`config.mk`:
```
export PLATFORM = ihp-sg13g2
export DESIGN_NAME = data_mem_arbiter_flat
export DESIGN_NICKNAME = d
export VERILOG_FILES = /design/src/rtl/data_mem_arbiter_pkg.sv /design/src/rtl/data_mem_arbiter_if.sv /design/src/rtl/data_mem_arbiter_sat_counter.sv /design/src/rtl/data_mem_arbiter.sv /design/src/flat_wrapper.sv
export SDC_FILE = /design/constraint.sdc
export NUM_CORES = 1
export LEC_CHECK = 0
export ABC_AREA = 1
export BUFFER_PORTS_ARGS = -buffer_cell sg13g2_buf_2
export CORE_MARGIN = 22
export CORE_UTILIZATION = 40
export DETAILED_ROUTE_END_ITERATION = 12
export PLACE_DENSITY = 0.88
export SLEW_MARGIN = 0
export SYNTH_ARGS = -nofsm -noshare
export SYNTH_HDL_FRONTEND = slang
export SYNTH_SLANG_ARGS = --single-unit
```
`constraint.sdc`:
```
create_clock -name clk -period 2 [get_ports clk]
set_input_delay 0.2 -clock clk [delete_from_list [all_inputs] [get_ports clk]]
set_output_delay 0.2 -clock clk [all_outputs]
set_load 0.01 [all_outputs]
```
`src/rtl/data_mem_arbiter_pkg.sv`:
```
// Shared types and helpers for the data memory arbiter.
// Ownership state encoding plus counter sizing.
package data_mem_arbiter_pkg;

  typedef enum logic [1:0] {
    ST_CPU_OWN  = 2'd0,
    ST_DMA_OWN  = 2'd1,
    ST_CPU_HOLD = 2'd2
  } arb_state_e;

  localparam int WREN_W = 4;

  // Bits needed to hold 0..max_val-1, never less than one.
  function automatic int cnt_width(input int max_val);
    return (max_val <= 2) ? 1 : $clog2(max_val);
  endfunction

endpackage

```
`src/rtl/data_mem_arbiter_if.sv`:
```
// Signal bundle between the CPU load/store path, the DMA master and data_memory.
// slave is the arbiter's view; master is the view of the masters and the memory.
interface data_mem_arbiter_if #(
  parameter int ADDR_W = 32,
  parameter int DATA_W = 32
);
  import data_mem_arbiter_pkg::*;

  logic              cpu_req;
  logic [ADDR_W-1:0] cpu_addr;
  logic [DATA_W-1:0] cpu_wdata;
  logic [WREN_W-1:0] cpu_wren;
  logic [DATA_W-1:0] cpu_rdata;
  logic              cpu_stall;

  logic              dma_req;
  logic [ADDR_W-1:0] dma_addr;
  logic [DATA_W-1:0] dma_wdata;
  logic [WREN_W-1:0] dma_wren;
  logic              dma_last;
  logic              dma_gnt;
  logic [DATA_W-1:0] dma_rdata;
  logic              dma_rvalid;

  logic [ADDR_W-1:0] mem_addr;
  logic [DATA_W-1:0] mem_wdata;
  logic [WREN_W-1:0] mem_wren;
  logic [DATA_W-1:0] mem_rdata;

  modport slave (
    input  cpu_req, cpu_addr, cpu_wdata, cpu_wren,
    input  dma_req, dma_addr, dma_wdata, dma_wren, dma_last,
    input  mem_rdata,
    output cpu_rdata, cpu_stall,
    output dma_gnt, dma_rdata, dma_rvalid,
    output mem_addr, mem_wdata, mem_wren
  );

  modport master (
    output cpu_req, cpu_addr, cpu_wdata, cpu_wren,
    output dma_req, dma_addr, dma_wdata, dma_wren, dma_last,
    output mem_rdata,
    input  cpu_rdata, cpu_stall,
    input  dma_gnt, dma_rdata, dma_rvalid,
    input  mem_addr, mem_wdata, mem_wren
  );

endinterface

```
`src/rtl/data_mem_arbiter_sat_counter.sv`:
```
// Up-counter that stops at MAX; clear wins over increment. o_sat flags the stop value.
// One-cycle update latency, no backpressure.
module data_mem_arbiter_sat_counter #(
  parameter int WIDTH = 2,
  parameter int MAX   = 3
) (
  input  logic clk,
  input  logic rst,
  input  logic i_inc,
  input  logic i_clr,
  output logic o_sat
);
  localparam logic [WIDTH-1:0] LP_MAX = WIDTH'(MAX);

  logic [WIDTH-1:0] r_cnt;

  always_ff @(posedge clk or negedge rst) begin
    if (!rst) begin
      r_cnt <= '0;
    end else if (i_clr) begin
      r_cnt <= '0;
    end else if (i_inc && (r_cnt != LP_MAX)) begin
      r_cnt <= r_cnt + 1'b1;
    end
  end

  assign o_sat = (r_cnt == LP_MAX);

endmodule

```
`src/rtl/data_mem_arbiter.sv`:
```
// Shares data_memory between the CPU (default owner, same-cycle path) and a DMA burst master.
// CPU path is combinational; DMA read data returns one cycle after grant; CPU stalls while DMA owns.
module data_mem_arbiter
  import data_mem_arbiter_pkg::*;
#(
  parameter int ADDR_W    = 32,
  parameter int DATA_W    = 32,
  parameter int MAX_WAIT  = 4,
  parameter int BURST_MAX = 8
) (
  input  logic              clk,
  input  logic              rst,
  data_mem_arbiter_if.slave io_bus
);
  localparam int WAIT_W = cnt_width(MAX_WAIT);
  localparam int BEAT_W = cnt_width(BURST_MAX);

  arb_state_e        r_state;
  arb_state_e        w_next_state;
  logic              w_dma_own;
  logic              w_wait_inc;
  logic              w_wait_clr;
  logic              w_wait_sat;
  logic              w_beat_inc;
  logic              w_beat_clr;
  logic              w_beat_sat;
  logic              w_dma_gnt;
  logic              w_cpu_stall;
  logic              w_owner_req;
  logic [ADDR_W-1:0] w_owner_addr;
  logic [DATA_W-1:0] w_owner_wdata;
  logic [WREN_W-1:0] w_owner_wren;
  logic              r_dma_rvalid;
  logic [DATA_W-1:0] r_dma_rdata;

  always_ff @(posedge clk or negedge rst) begin
    if (!rst) begin
      r_state <= ST_CPU_OWN;
    end else begin
      r_state <= w_next_state;
    end
  end

  always_comb begin
    w_next_state = r_state;
    w_wait_inc   = 1'b0;
    w_wait_clr   = 1'b0;
    w_beat_inc   = 1'b0;
    w_beat_clr   = 1'b0;
    w_dma_gnt    = 1'b0;
    w_cpu_stall  = 1'b0;
    case (r_state)
      ST_CPU_OWN, ST_CPU_HOLD: begin
        w_wait_clr = !io_bus.dma_req;
        w_wait_inc = io_bus.cpu_req & io_bus.dma_req;
        // CPU wins a tie unless the DMA has already waited its limit.
        if ((r_state == ST_CPU_OWN) && io_bus.dma_req && (!io_bus.cpu_req || w_wait_sat)) begin
          w_next_state = ST_DMA_OWN;
        end else begin
          w_next_state = ST_CPU_OWN;
        end
      end
      ST_DMA_OWN: begin
        w_dma_gnt   = io_bus.dma_req;
        w_cpu_stall = io_bus.cpu_req;
        w_beat_inc  = io_bus.dma_req;
        if (!io_bus.dma_req || io_bus.dma_last || w_beat_sat) begin
          w_next_state = ST_CPU_HOLD;
          w_beat_clr   = 1'b1;
          w_wait_clr   = 1'b1;
        end
      end
      default: w_next_state = ST_CPU_OWN;
    endcase
  end

  data_mem_arbiter_sat_counter #(
    .WIDTH (WAIT_W),
    .MAX   (MAX_WAIT - 1)
  ) u_wait_cnt (
    .clk   (clk),
    .rst   (rst),
    .i_inc (w_wait_inc),
    .i_clr (w_wait_clr),
    .o_sat (w_wait_sat)
  );

  data_mem_arbiter_sat_counter #(
    .WIDTH (BEAT_W),
    .MAX   (BURST_MAX - 1)
  ) u_beat_cnt (
    .clk   (clk),
    .rst   (rst),
    .i_inc (w_beat_inc),
    .i_clr (w_beat_clr),
    .o_sat (w_beat_sat)
  );

  assign w_dma_own     = (r_state == ST_DMA_OWN);
  assign w_owner_req   = w_dma_own ? io_bus.dma_req   : io_bus.cpu_req;
  assign w_owner_addr  = w_dma_own ? io_bus.dma_addr  : io_bus.cpu_addr;
  assign w_owner_wdata = w_dma_own ? io_bus.dma_wdata : io_bus.cpu_wdata;
  assign w_owner_wren  = w_dma_own ? io_bus.dma_wren  : io_bus.cpu_wren;

  always_ff @(posedge clk or negedge rst) begin
    if (!rst) begin
      r_dma_rvalid <= 1'b0;
      r_dma_rdata  <= '0;
    end else begin
      r_dma_rvalid <= w_dma_gnt;
      if (w_dma_gnt) begin
        r_dma_rdata <= io_bus.mem_rdata;
      end
    end
  end

  // Reset gates writes directly so an abandoned beat can never commit.
  assign io_bus.mem_addr   = w_owner_addr;
  assign io_bus.mem_wdata  = w_owner_wdata;
  assign io_bus.mem_wren   = rst ? (w_owner_wren & {WREN_W{w_owner_req}}) : '0;
  assign io_bus.cpu_rdata  = io_bus.mem_rdata;
  assign io_bus.cpu_stall  = w_cpu_stall;
  assign io_bus.dma_gnt    = w_dma_gnt;
  assign io_bus.dma_rvalid = r_dma_rvalid;
  assign io_bus.dma_rdata  = r_dma_rdata;

endmodule
```
`src/flat_wrapper.sv`:
```
// flat-port wrapper written by rule: the top's interface ports become plain ports
module data_mem_arbiter_flat import data_mem_arbiter_pkg::*;
#(
  parameter int ADDR_W    = 32,
  parameter int DATA_W    = 32,
  parameter int MAX_WAIT  = 4,
  parameter int BURST_MAX = 8
)
  (clk, rst, io_bus_cpu_req, io_bus_cpu_addr, io_bus_cpu_wdata, io_bus_cpu_wren, io_bus_dma_req, io_bus_dma_addr, io_bus_dma_wdata, io_bus_dma_wren, io_bus_dma_last, io_bus_mem_rdata, io_bus_cpu_rdata, io_bus_cpu_stall, io_bus_dma_gnt, io_bus_dma_rdata, io_bus_dma_rvalid, io_bus_mem_addr, io_bus_mem_wdata, io_bus_mem_wren);
  data_mem_arbiter_if #(.ADDR_W(ADDR_W), .DATA_W(DATA_W)) io_bus_i ();
  input  logic clk;
  input  logic rst;
  input wire logic [$bits(io_bus_i.cpu_req)-1:0] io_bus_cpu_req;
  input wire logic [$bits(io_bus_i.cpu_addr)-1:0] io_bus_cpu_addr;
  input wire logic [$bits(io_bus_i.cpu_wdata)-1:0] io_bus_cpu_wdata;
  input wire logic [$bits(io_bus_i.cpu_wren)-1:0] io_bus_cpu_wren;
  input wire logic [$bits(io_bus_i.dma_req)-1:0] io_bus_dma_req;
  input wire logic [$bits(io_bus_i.dma_addr)-1:0] io_bus_dma_addr;
  input wire logic [$bits(io_bus_i.dma_wdata)-1:0] io_bus_dma_wdata;
  input wire logic [$bits(io_bus_i.dma_wren)-1:0] io_bus_dma_wren;
  input wire logic [$bits(io_bus_i.dma_last)-1:0] io_bus_dma_last;
  input wire logic [$bits(io_bus_i.mem_rdata)-1:0] io_bus_mem_rdata;
  output wire logic [$bits(io_bus_i.cpu_rdata)-1:0] io_bus_cpu_rdata;
  output wire logic [$bits(io_bus_i.cpu_stall)-1:0] io_bus_cpu_stall;
  output wire logic [$bits(io_bus_i.dma_gnt)-1:0] io_bus_dma_gnt;
  output wire logic [$bits(io_bus_i.dma_rdata)-1:0] io_bus_dma_rdata;
  output wire logic [$bits(io_bus_i.dma_rvalid)-1:0] io_bus_dma_rvalid;
  output wire logic [$bits(io_bus_i.mem_addr)-1:0] io_bus_mem_addr;
  output wire logic [$bits(io_bus_i.mem_wdata)-1:0] io_bus_mem_wdata;
  output wire logic [$bits(io_bus_i.mem_wren)-1:0] io_bus_mem_wren;
  assign io_bus_i.cpu_req = io_bus_cpu_req;
  assign io_bus_i.cpu_addr = io_bus_cpu_addr;
  assign io_bus_i.cpu_wdata = io_bus_cpu_wdata;
  assign io_bus_i.cpu_wren = io_bus_cpu_wren;
  assign io_bus_i.dma_req = io_bus_dma_req;
  assign io_bus_i.dma_addr = io_bus_dma_addr;
  assign io_bus_i.dma_wdata = io_bus_dma_wdata;
  assign io_bus_i.dma_wren = io_bus_dma_wren;
  assign io_bus_i.dma_last = io_bus_dma_last;
  assign io_bus_i.mem_rdata = io_bus_mem_rdata;
  assign io_bus_cpu_rdata = io_bus_i.cpu_rdata;
  assign io_bus_cpu_stall = io_bus_i.cpu_stall;
  assign io_bus_dma_gnt = io_bus_i.dma_gnt;
  assign io_bus_dma_rdata = io_bus_i.dma_rdata;
  assign io_bus_dma_rvalid = io_bus_i.dma_rvalid;
  assign io_bus_mem_addr = io_bus_i.mem_addr;
  assign io_bus_mem_wdata = io_bus_i.mem_wdata;
  assign io_bus_mem_wren = io_bus_i.mem_wren;
  data_mem_arbiter #(.ADDR_W(ADDR_W), .DATA_W(DATA_W), .MAX_WAIT(MAX_WAIT), .BURST_MAX(BURST_MAX)) u_core (.clk(clk), .rst(rst), .io_bus(io_bus_i));
endmodule
```
# Word level (Yosys, flattened, before mapping)
# Cells that the tools add are included.
[totals]
ff_bits = 40
out_inout_bits = 135
elab_cells = 47
[classes]
addsub = 2
eq_ne = 7
mux = 18
bitwise = 2
n_reduce_logical = 13
[ops]
columns = ["cell", "n"]
rows = [
  ["$mux W32", 2],
  ["$mux W4", 2],
  ["$mux W1", 7],
  ["$mux W2", 3],
  ["$mux W3", 2],
  ["$and A4 B4 Y4", 1],
  ["$eq A2 B2 Y1 const B", 2],
  ["$logic_and A1 B1 Y1", 4],
  ["$ne A2 B2 Y1 const B", 2],
  ["$pmux W2 S2", 1],
  ["$reduce_bool A2 Y1", 2],
  ["$add A3 B1 Y3 const B", 1],
  ["$eq A3 B3 Y1 const B", 1],
  ["$logic_or A1 B1 Y1", 3],
  ["$ne A3 B3 Y1 const B", 1],
  ["$add A2 B1 Y2 const B", 1],
  ["$eq A2 B1 Y1 const B", 1],
  ["$logic_not A1 Y1", 2],
  ["$logic_not A2 Y1", 1],
  ["$pmux W1 S2", 1],
  ["$reduce_or A2 Y1", 1],
  ["$and A1 B1 Y1", 1],
]

# Logic depth before layout (Yosys ltp)
# Gate-level depths: netlist (run 1).
[logic_depth]
ltp_word = 6
ltp_mapped = 6
mapped_depth_nobuf = 6

# Cells and area by module
# From an unflattened synthesis (run 1), not the netlist that was laid out.
[unflattened]
hier_cells = 315
area_unflattened_um2 = 4800.9
[modules_own_cells]
columns = ["mod", "instances", "cells_per_inst", "area_per_inst_um2", "seq_area_each_um2"]
rows = [
  ["data_mem_arbiter", 1, 282, 4314.6, 1714.6],
  ["data_mem_arbiter_sat_counter (u_core.u_beat_cnt)", 1, 19, 286.7, 147.0],
  ["data_mem_arbiter_sat_counter (u_core.u_wait_cnt)", 1, 14, 199.6, 98.0],
]

# Least setup slack after synthesis (run 1)
# No wires, ideal clock.
[synth_path]
path_kind = "register to output"
from = "reg u_core.r_state[0]"
to = "out io_bus_mem_addr[25]"
t_arrival_ps = 792
setup_slack_ps = 1008
stages_incl_launch_ff = 6
n_path_buf = 2
path_cell_list = "dfrbpq_1 > inv_1 > nor2_2 > buf_2 > buf_2 > mux2_1"
[synth_via]
elab_chain_len = 2
[synth_rtl]
columns = ["item", "line_no", "rtl"]
rows = [
  ["from (decl)", "data_mem_arbiter.sv:18", "arb_state_e r_state;"],
  ["from (signal assigned)", "data_mem_arbiter.sv:40", "r_state <= w_next_state;"],
  ["$eq A2 B1 Y1", "data_mem_arbiter.sv:99", "assign w_dma_own = (r_state == ST_DMA_OWN);"],
  ["$mux W32", "data_mem_arbiter.sv:101", "assign w_owner_addr = w_dma_own ? io_bus.dma_addr : io_bus.cpu_addr;"],
  ["to (decl)", "flat_wrapper.sv:28", "output wire logic [$bits(io_bus_i.mem_addr)-1:0] io_bus_mem_addr;"],
]
# No other way between the ends.

# Worst setup path in the final report (run 1)
[layout_path]
from = "reg u_core.r_state[0]"
to = "out io_bus_mem_wdata[15]"
[layout_via]
elab_chain_len = 2
[layout_rtl]
columns = ["item", "line_no", "rtl"]
rows = [
  ["$eq A2 B1 Y1", "data_mem_arbiter.sv:99", ""],
  ["$mux W32", "data_mem_arbiter.sv:102", "assign w_owner_wdata = w_dma_own ? io_bus.dma_wdata : io_bus.cpu_wdata;"],
  ["to (decl)", "flat_wrapper.sv:29", "output wire logic [$bits(io_bus_i.mem_wdata)-1:0] io_bus_mem_wdata;"],
]
# No other way between the ends.

==> results of run 1 <==
layout by cell type (no fill, tap or decap):
cell | synthesis | final
buf_2 | 8 | 307
dfrbpq_1 | 40 | 40
nor2_1 | 12 | 12
nor2b_1 | 4 | 4
buf_4 | 0 | 9
nor2_2 | 1 | 1
nor3_1 | 2 | 2
nand2_1 | 10 | 10
o21ai_1 | 1 | 1
nand2b_1 | 1 | 1
a21oi_1 | 7 | 7
buf_1 | 35 | 23
nand2_2 | 1 | 1
xor2_1 | 1 | 1
inv_1 | 10 | 10
mux2_1 | 96 | 96
nand3_1 | 4 | 4
state kept, by name, indices dropped and copies added, names as in the netlist:
| register | flops |
|---|---|
| u_core.io_bus.dma_rdata | 32 |
| u_core.u_beat_cnt.r_cnt | 3 |
| u_core.r_state | 2 |
| u_core.u_wait_cnt.r_cnt | 2 |
| u_core.io_bus.dma_rvalid | 1 |
critical path: cells and delay by family (launching register included):
kind,cells,cell delay [ps]
buffers and inverters,4,600
flip-flops,1,180
AND/OR/NAND/NOR,1,130
multiplexers,1,230
logic make-up (layout without fill, tap and decap cells):
kind of cell    count (synthesis)  count (layout)  synth area share, %
xor+xnor                        1               1               0.3261
simple gates                   35              35                6.319
compound gates                  8               8                1.631
buf+inv                        53             349                8.561
flops                          40              40                44.03
mux                            96              96                39.14
cell usage after synthesis:
library cell,number
nor3_1,2
mux2_1,96
nor2b_1,4
nand2_2,1
nor2_1,12
nand3_1,4
nor2_2,1
nand2_1,10
dfrbpq_1,40
buf_1,35
buf_2,8
xor2_1,1
nand2b_1,1
a21oi_1,7
o21ai_1,1
inv_1,10
power by group:
part | switching, mW | internal, mW | total, mW
clock network | 0.159 | 0.165 | 0.323
registers | 0.0967 | 1.47 | 1.56
logic | 0.423 | 0.563 | 0.986
how the worst max path moves through the flow:
stage / from / slack (ps) / cells after the start / to
detailed placement: u_core.r_state[0] / 690 / 6 / io_bus_mem_wdata[15]
global route: u_core.r_state[0] / 320 / 6 / io_bus_mem_wdata[15]
global placement: u_core.r_state[0] / 740 / 6 / io_bus_mem_wdata[9]
CTS: u_core.r_state[0] / 440 / 6 / io_bus_mem_wdata[15]
finish: u_core.r_state[0] / 440 / 6 / io_bus_mem_wdata[15]
floorplan: u_core.r_state[0] / 1010 / 5 / io_bus_mem_addr[25]
stage by stage:
step | util (%) | hold WS (ps) | worst slack [ps]
after global placement | 65.96 | 273.2 | 738.0
final | 67.17 | 179.3 | 441.0
after detailed placement | 65.96 | 290.8 | 688.1
after floorplan | - | 261.7 | 1008
after CTS | 67.17 | 170.2 | 435.6
after global routing | 67.17 | 159.6 | 315.6
layer usage:
layer | up-vias | global-route usage, % | routed length, um
Metal3 | 50 | 14.90 | 7265
Metal4 | 0 | 0.1262 | 475
Metal5 | - | 0 | 0
Metal2 | 1268 | 29.41 | 10640
Metal1 | 1391 | - | -
cell type report:
class                      instances  share of cell area, %
inverter                          10                 0.7553
clock buffer                       9                  1.813
sequential                        40                  27.19
multi-input combinational        140                  29.28
timing repair buffer             330                  40.96
==> results.md, run 1 <==
- Share of cells above drive strength 1: 60.11%
- Most used cell, CP: buf_1
- Peak Freq: 0.6414 GHz
- Sequential area share after synthesis: 44.03%
- Critical path type: flop to primary output
- CTS tree: done
- Synthesized net count: 406
- R2R Path End: u_core.io_bus.dma_rdata[26]
- I/O pins: 308
- Via count: 2,709
- WHS Path Cells: 2
- Slew Limit Fails: 0
- Max-slew headroom at the worst pin: 90.53%
- Status: finished, final reports clean
- Clk slew on worst S/H paths: 40 ps
- Setup repair bufs after CTS: 0
- P per Cell Area: 398.4 nW/um^2
- Final critical-path share of the clock period: 77.95%
- Reg2reg start: u_core.r_state[0]
- RSZ-0062 raised after global routing: no
- Max incr delay on CP: 260 ps
- Area grow syn2layout: 61.92%
- # rows: 27
- DR vias/cell: 5.121
- Die ar.: 22,350 um^2
- Detailed Route Iter0 Violations: 89
- Endpoint class of the critical path: primary output
- Worst hold endpoint: u_core.io_bus.dma_rdata[11]
- Drt wl/cell: 34.75 um
- Synth Cell Area: 4451 um^2
- First-pass GRT wire length: 24.43 mm
- Pins over their fanout limit: 0
- DRT Pass-1 Iters: 4
- Hold Path Class: primary input to flop
- DRT Wirelength: 18.38 mm
- Final min period: 1559 ps
- Filler cells: 540
- Multi-input gate area: 2110 um^2
- Placed Area: 7076 um^2
- Core footprint: 10,730 um^2
- CP max-delay cell: buf_1
- Crit-path cells: inv_1 > nor2_2 > buf_1 > buf_1 > mux2_1 > buf_2
- Hold buffers post-CTS: 0
- Worst skew pair latency: 210 ps
- DRC Markers: 0
- Largest net degree at the start of global routing: 9
- Synth top area cells: dfrbpq_1 (44%), mux2_1 (39%), buf_1 (5.7%), nor2_1 (2.0%), buf_2 (1.6%)
- Final setup viols: 0
- Synth unique cells: 16
- Antenna Cells: 0
- Placer Congestion: 0.6241
- Grt ovf: 0
- Area leader, netlist: dfrbpq_1
- Yosys reg bits: 40
- Critical Path AT: 1360 ps
- Synth top area share: 44.03%
- Data required, critical path: 1800 ps
- Post-DP HPWL: 16.95 mm
- Final hold vios: 0
- Setup TNS: 0 ps
- H-tree levels: 3
- Clock root buffer: buf_4
- Origin of the worst min-delay path: io_bus_mem_rdata[11]
- Critical Path Start Type: flop
- CTS buffer count: 9
- Post-CTS Resized: 0
- Die height: 149.5 um
- Syn avg cell area: 19.10 um^2
- Cell Count, Final, Fillers Out: 529
- I/O Buffers: 307
- Antenna viol nets, final: 0
- Placed insts: 520
- Syn. warnings: 1
- Worst reg2reg setup slack: 750 ps
- Worst VDD drop: 4.460 mV
- Post-route design area: 7207 um^2
- Max Root-Sink Buffers: 2
- TritonCTS Sinks: 40
- Worst Path Max Fanout: 8
- Total Power: 2.871 mW
- Leak: 278.2 nW
- Nets: 704
- Initial antenna violation count: 0
- DIE WIDTH: 149.5 um
- Overall routing resource usage: 10.65%
- R2R cell count: 6
- FF+latch area: 1960 um^2
- Fin Clk Skew: 2.710 ps
- Cells after Synth: 233
- Initial Util: 41.48%
- Tap cell count: 0
- Vias in the first global route: 2,791
- Worst-Margin Slew: 237.4 ps
- Max Cap Viol: 0
(Power assumes the default switching activity.)
==> inputs of run 2 (changes only) <==
--- a/config.mk
+++ b/config.mk
@@ -5,12 +5,12 @@
 export SDC_FILE = /design/constraint.sdc
 export NUM_CORES = 1
 export LEC_CHECK = 0
-export ABC_AREA = 1
+export ABC_AREA = 0
 export BUFFER_PORTS_ARGS = -buffer_cell sg13g2_buf_2
 export CORE_MARGIN = 22
-export CORE_UTILIZATION = 40
+export CORE_UTILIZATION = 37
 export DETAILED_ROUTE_END_ITERATION = 12
-export PLACE_DENSITY = 0.88
+export PLACE_DENSITY = 0.82
 export SLEW_MARGIN = 0
 export SYNTH_ARGS = -nofsm -noshare
 export SYNTH_HDL_FRONTEND = slang
==> constraint.sdc (replaced) <==
create_clock -name clk -period 1.6 [get_ports clk]
set_input_delay 0.16 -clock clk [delete_from_list [all_inputs] [get_ports clk]]
set_output_delay 0.16 -clock clk [all_outputs]
set_load 0.01 [all_outputs]
==> run 2 against run 1 <==
  * Core utilization fell by 6.9 points
  * Sequential cell count did not move
  * Largest cell class unchanged
  * Register-to-register slack got worse by 340 ps
  * Critical endpoint is now io_bus_mem_wdata[26]
  * Sequential share of layout area fell by 0.22 points
  * Wire length fell by 1.6%
==> results.md, run 2 <==
- Commonest cells in the netlist: mux2_1 (93), dfrbpq_1 (40), buf_1 (33)
- Critical path type: flop to primary output
- FF+latch area: 1960 um^2 (unchanged)
- Critical Path Start Type: flop
- Largest net degree at the start of global routing: 9 (unchanged)
- DRC Markers: 0 (unchanged)
- Die ar.: 23,840 um^2 (+6.7%)
- H-tree levels: 3 (unchanged)
- Setup WS post-layout: 152.8 ps (-288.2 ps)
- Yosys reg bits: 40 (unchanged)
- Worst Path Max Fanout: 8 (unchanged)
- Max reg flops: 32 (unchanged)
- Worst VDD drop: 6.374 mV (+43%)
- CTS buffer count: 9 (unchanged)
- Clk slew on worst S/H paths: 40 ps (about the same)
- Synth top area cells: dfrbpq_1 (43%), mux2_1 (37%), buf_1 (5.3%), nand3_1 (2.6%), buf_2 (1.6%)
- Final setup viols: 0 (unchanged)
- Worst reg2reg setup slack: 410 ps (-340 ps)
- Post-CTS Resized: 0 (unchanged)
- Syn. warnings: 1 (unchanged)
- Fin Clk Skew: 2.627 ps (-0.08309 ps)
- CP max-delay cell: buf_1
- Synthesized net count: 400 (-1.5%)
- Commonest non-fill, non-tap cell in the layout: buf_2
- Most used cells in the layout excluding fill and tap cells: buf_2 (308), mux2_1 (93), dfrbpq_1 (40)
- Max Root-Sink Buffers: 2 (unchanged)
- TritonCTS Sinks: 40 (unchanged)
- Hold buffers post-CTS: 0 (unchanged)
- Max-slew headroom at the worst pin: 90.39% (-0.14 points)
- Setup repair bufs after CTS: 0 (unchanged)
- Final min period: 1447 ps
- P per Cell Area: 499.4 nW/um^2 (+25%)
- Multi-input gate area: 2145 um^2 (+1.6%)
- Via count: 2,700 (-0.33%)
- Filler cells: 651 (+21%)
- Final hold vios: 0 (unchanged)
- DRT Pass-1 Iters: 4 (unchanged)
- Area leader, netlist: dfrbpq_1
- Worst skew pair latency: 220 ps (about the same)
- DR vias/cell: 5.104 (-0.33%)
- Worst-Margin Slew: 240.9 ps (+3.541 ps)
- CTS tree: done
- Cells after Synth: 227 (-2.6%)
- Initial antenna violation count: 0 (unchanged)
- RSZ-0062 raised after global routing: no
- Placed Area: 7131 um^2 (+0.77%)
- Grt ovf: 0 (unchanged)
- Top_reg_cell synth: dfrbpq_1
- # rows: 29 (+7.4%)
- Pins over their fanout limit: 0 (unchanged)
- Post-route design area: 7267 um^2 (+0.83%)
- Max Cap Viol: 0 (unchanged)
- Setup TNS: 0 ps (unchanged)
- Clock root buffer: buf_4
- Synth unique cells: 21 (+5)
- Post-DP HPWL: 16.33 mm (-3.7%)
- Syn avg cell area: 19.86 um^2 (+4.0%)
- Top delay family on crit path: buffers and inverters
- Synth top area share: 43.46% (-0.57 points)
- Critical Path AT: 1290 ps (-70 ps)
- Sequential area share after synthesis: 43.46% (-0.57 points)
- Worst Path Buf+Inv: 3 (-1)
- Area grow syn2layout: 61.17%
- I/O pins: 308 (unchanged)
- Pre-CTS WS: 338.6 ps (-349.5 ps)
- Final critical-path share of the clock period: 90.45%
- DIE WIDTH: 154.4 um (+3.3%)
- Leak: 354.7 nW (+27%)
- Antenna viol nets, final: 0 (unchanged)
- Die height: 154.4 um (+3.3%)
- Hold Path Class: primary input to flop
- Overall routing resource usage: 9.964% (-0.69 points)
- I/O Buffers: 307 (unchanged)
- Vias in the first global route: 2,929 (+4.9%)
- Hold_ws: 136.7 ps (-42.57 ps)
- Initial Util: 37.42% (-4.1 points)
- Core footprint: 12,050 um^2 (+12%)
- Synth Cell Area: 4509 um^2 (+1.3%)
- Cell Count, Final, Fillers Out: 529 (unchanged)
- Crit-path cells: nand2b_2 > buf_1 > buf_1 > mux2_1 > buf_2
- Data required, critical path: 1440 ps (-360 ps)
- Antenna Cells: 0 (unchanged)
- Placed insts: 520 (unchanged)
- Detailed Route Iter0 Violations: 140 (+57%)
- Slew Limit Fails: 0 (unchanged)
- Share of cells above drive strength 1: 61.06% (+0.95 points)
- Drt wl/cell: 34.20 um (-1.6%)
- Max incr delay on CP: 250 ps (about the same)
- First-pass GRT wire length: 25.03 mm (+2.4%)
- Tap cell count: 0 (unchanged)
- Placer Congestion: 0.6815 (+9.2%)
- Peak Freq: 0.6910 GHz
- Endpoint class of the critical path: primary output
- DRT Wirelength: 18.09 mm (-1.6%)
- Nets: 704 (unchanged)
- Most used cell, CP: buf_1
- Most common cell in the synthesized netlist: mux2_1
- Status: finished, final reports clean
-- run 2: changes by cell type after synthesis, moves of 5 or more --
cell,change
nor2_1,-9
nand2_1,-8
inv_1,-5
nand3_1,+9
-- run 2: cell type report --
class	count	area share (%)
inverter	5	0.3745
timing repair buffer	337	41.35
sequential	40	26.97
clock buffer	9	1.798
multi-input combinational	138	29.51
-- run 2: worst paths after layout --
check,start,endpoint,cells past startpoint
min,io_bus_mem_rdata[23],u_core.io_bus.dma_rdata[23],2
max reg2reg,u_core.r_state[0],u_core.io_bus.dma_rdata[1],4
min in group asynchronous,rst,u_core.io_bus.dma_rdata[20],1
min reg2reg,u_core.r_state[1],u_core.r_state[0],1
max in group asynchronous,rst,u_core.io_bus.dma_rdata[0],3
max,u_core.r_state[1],io_bus_mem_wdata[26],5
-- run 2: metal layers --
layer	vias up	wire length [um]	global-route usage (%)
Metal1	1409	-	-
Metal2	1243	9756	25.06
Metal3	48	8114	15.69
Metal4	0	219	0.2335
Metal5	-	0	0
-- run 2: report_power, final --
| part | total [mW] | internal (mW) | switching [mW] |
|---|---|---|---|
| combinational | 1.26 | 0.726 | 0.533 |
| clock | 0.414 | 0.206 | 0.208 |
| sequential | 1.96 | 1.83 | 0.121 |
-- run 2: cell families (layout without fill, tap and decap cells) --
logic type | after synthesis | after routing | share of synthesized area (%)
multiplexers | 96 | 96 | 38.75
buffers and inverters | 49 | 351 | 9.095
flip-flops | 40 | 40 | 43.46
AND/OR/NAND/NOR | 31 | 31 | 6.398
AO/OA/AOI/OAI | 11 | 11 | 2.294
-- run 2: per-stage QoR --
step | util, % | total power [mW]
detailed placement | 59.18 | 3.239
CTS | 60.26 | 3.662
global placement | 59.06 | 3.204
finish | 60.31 | 3.629
floorplan | - | 2.557
global route | 60.31 | 3.799
